### src/rtl/i1_cap_pkg.sv
// ---------------------------------------------------------------------------
// i1_cap_pkg
// Shared definitions for the i1 event-capture block.
//   - Bit positions of the 16-bit i1 decode vector. The vector is packed
//     MSB first as {V38_0, V30_0, V28_0, V37_0, V27_0..V27_4, V36_0, V35_0,
//     V34_0, V33_0, V32_0, V31_0, V29_0}.
//   - Default parameter values for the capture block.
//   - The event record layout {ts, vec} at the default timestamp width.
// ---------------------------------------------------------------------------
package i1_cap_pkg;

   localparam int VEC_W = 16;

   localparam int DEF_DEPTH  = 4;
   localparam int DEF_TS_W   = 12;
   localparam int DEF_DROP_W = 8;

   localparam int IDX_V29_0 = 0;
   localparam int IDX_V31_0 = 1;
   localparam int IDX_V32_0 = 2;
   localparam int IDX_V33_0 = 3;
   localparam int IDX_V34_0 = 4;
   localparam int IDX_V35_0 = 5;
   localparam int IDX_V36_0 = 6;
   localparam int IDX_V27_4 = 7;
   localparam int IDX_V27_3 = 8;
   localparam int IDX_V27_2 = 9;
   localparam int IDX_V27_1 = 10;
   localparam int IDX_V27_0 = 11;
   localparam int IDX_V37_0 = 12;
   localparam int IDX_V28_0 = 13;
   localparam int IDX_V30_0 = 14;
   localparam int IDX_V38_0 = 15;

   // Event record: timestamp in the upper bits, decode vector in the lower
   // bits. ev_data of the capture block uses this same ordering for any
   // timestamp width.
   typedef struct packed {
      logic [DEF_TS_W-1:0] ts;
      logic [VEC_W-1:0]    vec;
   } ev_rec_t;

   // Width of a packed event record for a given timestamp width.
   function automatic int rec_width(input int ts_w);
      return ts_w + VEC_W;
   endfunction

endpackage

### src/rtl/i1_cap_fifo.sv
// ---------------------------------------------------------------------------
// i1_cap_fifo
// Generic synchronous FIFO with a registered head output.
//   clock    in   rising-edge clock
//   reset_n  in   asynchronous active-low reset
//   flush    in   synchronous empty; wins over push and pop
//   push     in   write wr_data (accepted when not full, or full with a pop)
//   pop      in   drop the head entry (ignored when empty)
//   wr_data  in   WIDTH data to write
//   rd_data  out  head entry, registered; zero while empty
//   full     out  occupancy == DEPTH
//   empty    out  occupancy == 0
//   count    out  occupancy, $clog2(DEPTH)+1 bits
// DEPTH must be a power of two >= 2. Pointers carry one extra wrap bit so
// full and empty are distinguishable without a separate counter.
// ---------------------------------------------------------------------------
module i1_cap_fifo #(
   parameter int DEPTH = 4,
   parameter int WIDTH = 28
) (
   input  logic                       clock,
   input  logic                       reset_n,
   input  logic                       flush,
   input  logic                       push,
   input  logic                       pop,
   input  logic [WIDTH-1:0]           wr_data,
   output logic [WIDTH-1:0]           rd_data,
   output logic                       full,
   output logic                       empty,
   output logic [$clog2(DEPTH):0]     count
);

   localparam int AW = $clog2(DEPTH);
   localparam logic [AW:0] PTR_ONE = (AW+1)'(1);
   localparam logic [AW:0] DEPTH_C = (AW+1)'(DEPTH);

   logic [WIDTH-1:0] mem [DEPTH];

   logic [AW:0]      wr_ptr_reg;
   logic [AW:0]      rd_ptr_reg;
   logic [AW:0]      wr_ptr_next;
   logic [AW:0]      rd_ptr_next;
   logic [WIDTH-1:0] rd_data_reg;
   logic             do_push;
   logic             do_pop;

   assign count = wr_ptr_reg - rd_ptr_reg;
   assign full  = (count == DEPTH_C);
   assign empty = (wr_ptr_reg == rd_ptr_reg);

   assign do_pop  = pop & ~empty;
   // A pop in the same cycle frees the slot, so a full FIFO still accepts.
   assign do_push = push & (~full | do_pop);

   always_comb begin
      wr_ptr_next = wr_ptr_reg;
      rd_ptr_next = rd_ptr_reg;
      if (flush) begin
         wr_ptr_next = '0;
         rd_ptr_next = '0;
      end else begin
         if (do_push) wr_ptr_next = wr_ptr_reg + PTR_ONE;
         if (do_pop)  rd_ptr_next = rd_ptr_reg + PTR_ONE;
      end
   end

   always_ff @(posedge clock or negedge reset_n) begin
      if (!reset_n) begin
         wr_ptr_reg <= '0;
         rd_ptr_reg <= '0;
      end else begin
         wr_ptr_reg <= wr_ptr_next;
         rd_ptr_reg <= rd_ptr_next;
      end
   end

   // Storage array: no reset so it maps onto RAM.
   always_ff @(posedge clock) begin
      if (do_push && !flush) begin
         mem[wr_ptr_reg[AW-1:0]] <= wr_data;
      end
   end

   // Head register is loaded from the next head address. When the entry
   // being written this cycle becomes the new head (the FIFO would otherwise
   // be empty after the pop), its data is taken from wr_data because the
   // array write has not landed yet.
   always_ff @(posedge clock or negedge reset_n) begin
      if (!reset_n) begin
         rd_data_reg <= '0;
      end else if (flush || (wr_ptr_next == rd_ptr_next)) begin
         rd_data_reg <= '0;
      end else if (do_push && (wr_ptr_reg == rd_ptr_next)) begin
         rd_data_reg <= wr_data;
      end else begin
         rd_data_reg <= mem[rd_ptr_next[AW-1:0]];
      end
   end

   assign rd_data = rd_data_reg;

endmodule

### src/rtl/i1_event_capture.sv
// ---------------------------------------------------------------------------
// i1_event_capture
// Watches the 16 outputs of the i1 decode stage and queues a timestamped
// record every time the sampled vector differs from the last committed
// snapshot. Records drain through a valid/ready handshake.
//   clock      in   rising-edge clock
//   reset_n    in   asynchronous active-low reset
//   sample_en  in   sample dec_vec this cycle
//   dec_vec    in   packed i1 decode outputs (see i1_cap_pkg for bit map)
//   clear      in   synchronous flush of FIFO, drop accounting and snapshot;
//                   the timestamp keeps running
//   ev_valid   out  head record available
//   ev_ready   in   consumer takes the head record
//   ev_data    out  {timestamp, vector} of the head record
//   ev_count   out  FIFO occupancy
//   overflow   out  sticky: a record was lost
//   drop_cnt   out  number of lost records, saturating
// ---------------------------------------------------------------------------
module i1_event_capture
   import i1_cap_pkg::*;
#(
   parameter int DEPTH  = DEF_DEPTH,
   parameter int TS_W   = DEF_TS_W,
   parameter int DROP_W = DEF_DROP_W
) (
   input  logic                        clock,
   input  logic                        reset_n,
   input  logic                        sample_en,
   input  logic [VEC_W-1:0]            dec_vec,
   input  logic                        clear,
   output logic                        ev_valid,
   input  logic                        ev_ready,
   output logic [TS_W+VEC_W-1:0]       ev_data,
   output logic [$clog2(DEPTH):0]      ev_count,
   output logic                        overflow,
   output logic [DROP_W-1:0]           drop_cnt
);

   localparam int REC_W = rec_width(TS_W);
   localparam logic [TS_W-1:0]   TS_ONE   = TS_W'(1);
   localparam logic [DROP_W-1:0] DROP_ONE = DROP_W'(1);
   localparam logic [DROP_W-1:0] DROP_MAX = '1;

   logic [TS_W-1:0]   ts_reg;
   logic [VEC_W-1:0]  snap_reg;
   logic              snap_valid_reg;
   logic              overflow_reg;
   logic [DROP_W-1:0] drop_cnt_reg;

   logic              change;
   logic              push_req;
   logic              pop;
   logic              drop;
   logic              fifo_full;
   logic              fifo_empty;
   logic [REC_W-1:0]  rec;

   // Without a committed snapshot every enabled sample counts as a change.
   assign change   = sample_en & (~snap_valid_reg | (dec_vec != snap_reg));
   assign push_req = change & ~clear;
   assign ev_valid = ~fifo_empty;
   assign pop      = ev_valid & ev_ready;
   // A simultaneous pop makes room, so only a full FIFO with no pop loses
   // the record.
   assign drop     = push_req & fifo_full & ~pop;
   assign rec      = {ts_reg, dec_vec};

   i1_cap_fifo #(
      .DEPTH (DEPTH),
      .WIDTH (REC_W)
   ) u_fifo (
      .clock   (clock),
      .reset_n (reset_n),
      .flush   (clear),
      .push    (push_req),
      .pop     (pop),
      .wr_data (rec),
      .rd_data (ev_data),
      .full    (fifo_full),
      .empty   (fifo_empty),
      .count   (ev_count)
   );

   always_ff @(posedge clock or negedge reset_n) begin
      if (!reset_n) begin
         ts_reg <= '0;
      end else begin
         ts_reg <= ts_reg + TS_ONE;
      end
   end

   // The snapshot follows every detected change, including dropped ones,
   // so the next change is measured against what was actually observed.
   always_ff @(posedge clock or negedge reset_n) begin
      if (!reset_n) begin
         snap_reg       <= '0;
         snap_valid_reg <= 1'b0;
      end else if (clear) begin
         snap_reg       <= '0;
         snap_valid_reg <= 1'b0;
      end else if (change) begin
         snap_reg       <= dec_vec;
         snap_valid_reg <= 1'b1;
      end
   end

   always_ff @(posedge clock or negedge reset_n) begin
      if (!reset_n) begin
         overflow_reg <= 1'b0;
         drop_cnt_reg <= '0;
      end else if (clear) begin
         overflow_reg <= 1'b0;
         drop_cnt_reg <= '0;
      end else if (drop) begin
         overflow_reg <= 1'b1;
         if (drop_cnt_reg != DROP_MAX) begin
            drop_cnt_reg <= drop_cnt_reg + DROP_ONE;
         end
      end
   end

   assign overflow = overflow_reg;
   assign drop_cnt = drop_cnt_reg;

endmodule

### config.mk
export PLATFORM = ihp-sg13g2
export DESIGN_NAME = i1_event_capture
export DESIGN_NICKNAME = d
export VERILOG_FILES = /design/src/rtl/i1_cap_pkg.sv /design/src/rtl/i1_cap_fifo.sv /design/src/rtl/i1_event_capture.sv
export SDC_FILE = /design/constraint.sdc
export NUM_CORES = 1
export LEC_CHECK = 0
export BUFFER_PORTS_ARGS = -buffer_cell sg13g2_buf_1
export CAP_MARGIN = 20
export CORE_AREA = 30 30 213 198
export CTS_CLUSTER_SIZE = 6
export DETAILED_ROUTE_END_ITERATION = 10
export DIE_AREA = 0 0 243 228
export PLACE_DENSITY = 0.83
export SLEW_MARGIN = 20
export SYNTH_ARGS = -nofsm -noshare
export SYNTH_HDL_FRONTEND = slang
export SYNTH_HIERARCHICAL = 1
export SYNTH_SLANG_ARGS = --single-unit
### constraint.sdc
create_clock -name clock -period 2 [get_ports clock]
set_input_delay 0.4 -clock clock [delete_from_list [all_inputs] [get_ports clock]]
set_output_delay 0.4 -clock clock [all_outputs]
set_load 0.03 [all_outputs]
==> results of run 1 <==
## power groups by stage
stage	combinational [mW]	clock [mW]	sequential, mW
global placement	1.73	0	5.67
finish	1.83	3.55	5.64
CTS	1.81	3.57	5.64
global route	1.95	3.73	5.66
detailed placement	1.76	0	5.68
floorplan	1.35	0	5.71
## worst max-delay path by stage
stage / from / depth (start not counted) / endpoint
floorplan: u_fifo/wr_ptr_reg[0] / 18 / u_fifo/rd_data[16]
global placement: dec_vec[15] / 15 / u_fifo/rd_data[21]
detailed placement: dec_vec[15] / 14 / u_fifo/rd_data[16]
CTS: snap_reg[7] / 13 / u_fifo/rd_data[16]
global route: snap_reg[5] / 14 / u_fifo/rd_data[6]
finish: snap_reg[5] / 14 / u_fifo/rd_data[21]
## metrics by stage
| step | setup TNS, ns | instances | total power [mW] | hold slack [ns] |
|---|---|---|---|---|
| 2_1_floorplan | -3.22 | 772 | 7.06 | 0.269 |
| 3_3_place_gp | -15.51 | 910 | 7.40 | 0.280 |
| 3_5_place_dp | -21.93 | 910 | 7.44 | 0.289 |
| 4_1_cts | -0.000365 | 970 | 11.0 | 0.298 |
| 5_1_grt | -4.22 | 981 | 11.3 | 0.310 |
| 6_report | -0.652 | 981 | 11.0 | 0.302 |
## critical path, delay by kind of cell (launching register included)
kind	cells	cell delay (ns)
simple gates	6	0.80
buf+inv	3	0.32
compound gates	2	0.27
flops	1	0.20
xor+xnor	2	0.19
mux	1	0.13
## layout make-up
type	count	area (um2)
repair buffers	195	1980
inverters	17	98.0
flip-flops and latches	184	9020
clock inverters	8	43.5
clock buffers	49	1500
fillers	1342	10600
multi-input cells	416	6300
tie cells	112	813
## kinds of logic after synthesis
group / count (synthesis) / share of synthesized area, %
simple gates: 151 / 8.53
buf+inv: 60 / 4.26
mux: 188 / 24.9
xor+xnor: 37 / 3.36
compound gates: 40 / 2.48
flops: 184 / 56.4
other cells: 1 / 0.0454
## per-layer routing
layer / share of wire (%) / GRT usage, %
Metal5: 0 / 0
Metal2: 54 / 17.3
Metal4: 2.3 / 0
Metal3: 43 / 11.1
## cell usage after synthesis, types with 2 or more instances
| master | count |
|---|---|
| buf_8 | 10 |
| o21ai_1 | 15 |
| nand3_1 | 9 |
| mux4_1 | 28 |
| and4_1 | 2 |
| buf_2 | 13 |
| nor2_2 | 2 |
| buf_4 | 12 |
| or2_1 | 6 |
| nand3b_1 | 2 |
| xnor2_1 | 23 |
| nand4_1 | 8 |
| nor3_1 | 15 |
| dfrbpq_1 | 184 |
| a21oi_1 | 18 |
| and2_1 | 44 |
| nand2_1 | 23 |
| xor2_1 | 14 |
| nor4_1 | 4 |
| buf_1 | 8 |
| nand2b_1 | 3 |
| nor2b_1 | 5 |
| mux2_1 | 158 |
| mux2_2 | 2 |
| nor2_1 | 21 |
| inv_1 | 16 |
| and3_1 | 3 |
| a221oi_1 | 3 |
## repair_timing
item / in CTS / in global routing
endpoints found under the setup margin: 28 / 30
gates resized for setup: 7 / 9
setup buffers: 3 / 11
pin swaps: 5 / 6
==> run_results.csv, run 1 <==
group,metric,value,unit
run_status,status,"complete, but fails checks",
run_status,violations,"max-fanout violations, negative setup slack",
sta,fin_skew,0.0104,ns
sta,rsz0062_at_grt,"true",
power,pwr-share-seq,51.2,%
worst_hold_path,worstHoldStart,"snap_valid_reg",
clock_network,clock-sinks,184,
cells_and_area,synthToLayoutAreaGrowth,23.7,%
routing,vias,5861,
worst_setup_path,crit_path_start_kind,"flop",
synthesis,yosysTopAreaCell,"dfrbpq_1",
routing,ant_nets,0,
clock_network,hold_buffers,0,
place,gp_congestion,0.495,
place,io_buffers,61,
worst_setup_path,crit_type,"flop to flop",
clock_network,root_buffer,"buf_8",
clock_network,clkLatencyLatePin,0.38,ns
routing,drc,0,
global_route,grt_pass1_vias,6254,
power,swShare,18.8,%
routing,dr.first_iter.drc_count,316,
clock_network,htree_levels,5,
synthesis,ys_seq_area_share,56.4,%
synthesis,synth.top_cells.by_area,"dfrbpq_1, mux2_1, mux4_1",
sta,hold_viol,0,
global_route,grt_overflow,0,
worst_setup_path,worstPathArrival,2.30,ns
place,dpl-instance-area,18000,um2
power,ir_drop,6.71,mV
worst_setup_path,r2r-end,"u_fifo/rd_data[21]",
synthesis,synth_warnings,4,
floorplan,design.core.area,30300,um2
sta,drv_fanout,1,
power,internal-power,8.94,mW
floorplan,initial_utilization,52.6,%
power,p_leak,821,nW
cells_and_area,design_area,19800,um2
global_route,grt_usage,6.95,%
cells_and_area,final_cell_mix,"dfrbpq_1, mux2_1, buf_1",
clock_network,path_clk_slew,0.03,ns
worst_hold_path,whs_path_depth,2,
global_route,grt_start_max_net_pins,17,
synthesis,syn_area,16000,um2
worst_setup_path,path_common_cell,"buf_2",
clock_network,tritoncts,"built",
sta,slew_headroom,87.7,%
synthesis,synth_top_area_share,56.4,%
place,dpl.hpwl,21300,um
synthesis,avgSynthCellArea,24.2,um2
cells_and_area,layout_commonest_cell,"dfrbpq_1",
routing,dr.pass1.iters,4,
routing,wl_per_cell,29.6,um
synthesis,ys.flop_type,"dfrbpq_1",
cells_and_area,final_util,65.1,%
routing,vias_per_cell,5.97,
sta,post-route-min-period,2.04,ns
floorplan,floorplan.die.height,228,um
worst_setup_path,reg2reg_slack,-0.04,ns
cells_and_area,largest_reg_flops,112,
sta,tightestPinTransition,0.309,ns
routing,wl_metal3,12600,um
worst_setup_path,cp_cell_sequence,"xnor2_1 -> nand4_1 -> nor3_2 -> a21o_2 -> nor2_2 -> buf_2 -> nand2_2 -> xor2_1 -> mux2_1 -> o21ai_1 -> nand3b_1 -> buf_2 -> buf_8 -> and2_1",
synthesis,netlist_instances,661,
floorplan,die_w,243,um
floorplan,io_pins,62,
routing,metal4_length,656,um
worst_setup_path,reg2reg_depth,14,
worst_hold_path,hold_end,"snap_valid_reg",
floorplan,well_tap_count,0,
worst_setup_path,max_stage_delay,0.30,ns
clock_network,cts_buffers,49,
power,pwr-share-clk,32.2,%
routing,wl,29100,um
sta,clock.fmax,0.491,GHz
power,p_per_area,557,nW/um2
worst_setup_path,end_kind,"flop",
sta,final-setup-viol-count,25,
sta,drv_slew,0,
synthesis,ys_types,38,
cells_and_area,drive_gt1_share,11.8,%
global_route,grt_pass1_wl,44100,um
floorplan,rows,44,
worst_hold_path,hold_path.class,"flop to flop",
worst_setup_path,crit_required,2.26,ns
floorplan,die_area,55400,um2
power,comb_power_share,16.6,%
clock_network,cts_buffer_depth,3,
routing,metal2Wirelength,15800,um
worst_setup_path,cp_slowest_cell,"nand4_1",
sta,layout_setup_ws,-0.0350,ns
run,drv_cap,0,
sta,period_share,102,%
place,dp_slack,-0.401,ns
cells_and_area,num-nets-final,996,
worst_setup_path,cp_max_fo,8,
worst_setup_path,timing.rr.start,"snap_reg[5]",
global_route,antenna_found_initial,0,
cells_and_area,diodes,0,
synthesis,synth-seq-cells,184,
power,netSwitchingPower,2.08,mW
No activity file was read; power rests on OpenSTA's default activity.
==> inputs of run 2 (changes only) <==
--- a/config.mk
+++ b/config.mk
@@ -12,6 +12,7 @@
 export DETAILED_ROUTE_END_ITERATION = 10
 export DIE_AREA = 0 0 243 228
 export PLACE_DENSITY = 0.83
+export RECOVER_POWER = 50
 export SLEW_MARGIN = 20
 export SYNTH_ARGS = -nofsm -noshare
 export SYNTH_HDL_FRONTEND = slang
==> run_results.csv, run 2 (synthesis gave the netlist of run 1 again) <==
group,metric,value,unit
run_status,status,"complete, but fails checks",
run_status,violations,"max-fanout violations, negative setup slack",
cells_and_area,num-nets-final,996,
sta,rsz0062_at_grt,"true",
worst_setup_path,crit_type,"flop to flop",
sta,slew_headroom,87.7,%
power,netSwitchingPower,2.08,mW
global_route,grt_overflow,0,
clock_network,clock-sinks,184,
floorplan,rows,44,
place,io_buffers,61,
worst_setup_path,crit_path_start_kind,"flop",
routing,drc,0,
worst_setup_path,reg2reg_slack,-0.04,ns
cells_and_area,layout_commonest_cell,"dfrbpq_1",
worst_setup_path,end_kind,"flop",
power,pwr-share-seq,51.2,%
cells_and_area,synthToLayoutAreaGrowth,23.5,%
clock_network,hold_buffers,0,
worst_setup_path,cp_slowest_cell,"nand4_1",
floorplan,die_area,55400,um2
routing,ant_nets,0,
power,ir_drop,6.71,mV
clock_network,root_buffer,"buf_8",
clock_network,htree_levels,5,
cells_and_area,largest_reg_flops,112,
sta,layout_setup_ws,-0.0369,ns
place,dp_slack,-0.401,ns
clock_network,path_clk_slew,0.03,ns
global_route,grt_pass1_vias,6254,
place,gp_congestion,0.495,
worst_setup_path,path_common_cell,"buf_2",
routing,metal2Wirelength,15900,um
global_route,grt_pass1_wl,44100,um
cells_and_area,nFillCells,1347,
clock_network,cts_buffers,49,
power,internal-power,8.93,mW
floorplan,well_tap_count,0,
worst_setup_path,crit_required,2.26,ns
cells_and_area,diodes,0,
run,drv_cap,0,
worst_hold_path,hold_path.class,"flop to flop",
sta,final-setup-viol-count,26,
sta,tns,-0.698,ns
floorplan,design.core.area,30300,um2
floorplan,io_pins,62,
place,dpl.hpwl,21300,um
clock_network,clkLatencyLatePin,0.38,ns
routing,dr.first_iter.drc_count,319,
clock_network,tritoncts,"built",
worst_setup_path,cp_cell_sequence,"xnor2_1 -> nand4_1 -> nor3_2 -> a21o_2 -> nor2_2 -> buf_2 -> nand2_2 -> xor2_1 -> mux2_1 -> o21ai_1 -> nand3b_1 -> buf_2 -> buf_8 -> and2_1",
floorplan,die_w,243,um
sta,drv_fanout,1,
routing,metal4_length,593,um
routing,vias,5857,
power,pwr-share-clk,32.2,%
routing,wl,29100,um
sta,period_share,102,%
worst_setup_path,cp_max_fo,8,
cells_and_area,final_util,65.0,%
global_route,antenna_found_initial,0,
cells_and_area,final_cell_mix,"dfrbpq_1, mux2_1, buf_1",
power,comb_power_share,16.6,%
routing,vias_per_cell,5.97,
clock_network,cts_buffer_depth,3,
floorplan,initial_utilization,52.6,%
worst_setup_path,cp_num_buf_inv,3,
sta,drv_slew,0,
worst_setup_path,cp_top_family,"simple AND/OR/NAND/NOR gates",
sta,clock.fmax,0.491,GHz
power,p_per_area,558,nW/um2
sta,tightestPinTransition,0.309,ns
global_route,grt_usage,6.95,%
cells_and_area,drive_gt1_share,11.4,%
floorplan,floorplan.die.height,228,um
sta,post-route-min-period,2.04,ns
routing,wl_metal3,12600,um
sta,fin_skew,0.0103,ns
global_route,grt_start_max_net_pins,17,
sta,hold_viol,0,
worst_setup_path,max_stage_delay,0.30,ns
routing,wl_per_cell,29.7,um
power,swShare,18.9,%
worst_setup_path,worstPathArrival,2.30,ns
power,p_leak,821,nW
routing,dr.pass1.iters,4,
==> run 2: layer usage <==
layer / vias up / global-route usage [%] / part of all wire, %
Metal4: 0 / 0 / 2.0
Metal5: - / 0 / 0
Metal2: 2699 / 17.3 / 55
Metal3: 119 / 11.1 / 43
Metal1: 3039 / - / -
==> run 2: per-stage QoR <==
stage | cells | total power, mW | instance area (um2) | hold slack (ns)
after floorplan | 772 | 7.06 | 16800 | 0.269
final | 981 | 11.0 | 19700 | 0.302
after global routing | 981 | 11.3 | 19700 | 0.310
after global placement | 910 | 7.40 | 18000 | 0.280
after CTS | 970 | 11.0 | 19600 | 0.298
after detailed placement | 910 | 7.44 | 18000 | 0.289
==> run 2: power by group through the flow <==
stage          Sequential (mW)  Combinational, mW  Clock, mW
2_1_floorplan             5.71               1.35          0
3_3_place_gp              5.67               1.73          0
3_5_place_dp              5.68               1.76          0
4_1_cts                   5.64               1.81       3.57
5_1_grt                   5.66               1.95       3.73
6_report                  5.64               1.83       3.55
==> run 2: final cells by class <==
cell class	count	area, um2	share of cell area [%]
clock buffers	49	1500	7.63
clock inverters	8	43.5	0.221
inverters	17	98.0	0.497
multi-input cells	416	6300	31.9
flip-flops and latches	184	9020	45.7
tie cells	112	813	4.12
repair buffers	195	1950	9.87
==> run 2: repair_timing <==
item	in CTS	in global routing
setup buffers	3	11
gates resized for setup	7	9
setup endpoints to repair	28	30
pin swaps	5	6
==> run 2: final timing paths <==
kind / start / depth (start not counted) / to
setup / recovery: snap_reg[5] / 14 / u_fifo/rd_data[21]
hold / removal: snap_valid_reg / 2 / snap_valid_reg
setup reg to reg: snap_reg[5] / 14 / u_fifo/rd_data[21]
hold reg to reg: snap_valid_reg / 2 / snap_valid_reg
max in group asynchronous: reset_n / 4 / ts_reg[0]
min in group asynchronous: reset_n / 1 / u_fifo/rd_data[25]
==> run 2: worst register-to-register path: stages, from the launching register on <==
cell	delay, ns
dfrbpq_2	0.20
xnor2_1	0.10
nand4_1	0.30
nor3_2	0.16
a21o_2	0.14
nor2_2	0.07
buf_2	0.10
nand2_2	0.06
xor2_1	0.09
mux2_1	0.14
o21ai_1	0.13
nand3b_1	0.14
buf_2	0.13
buf_8	0.09
and2_1	0.07
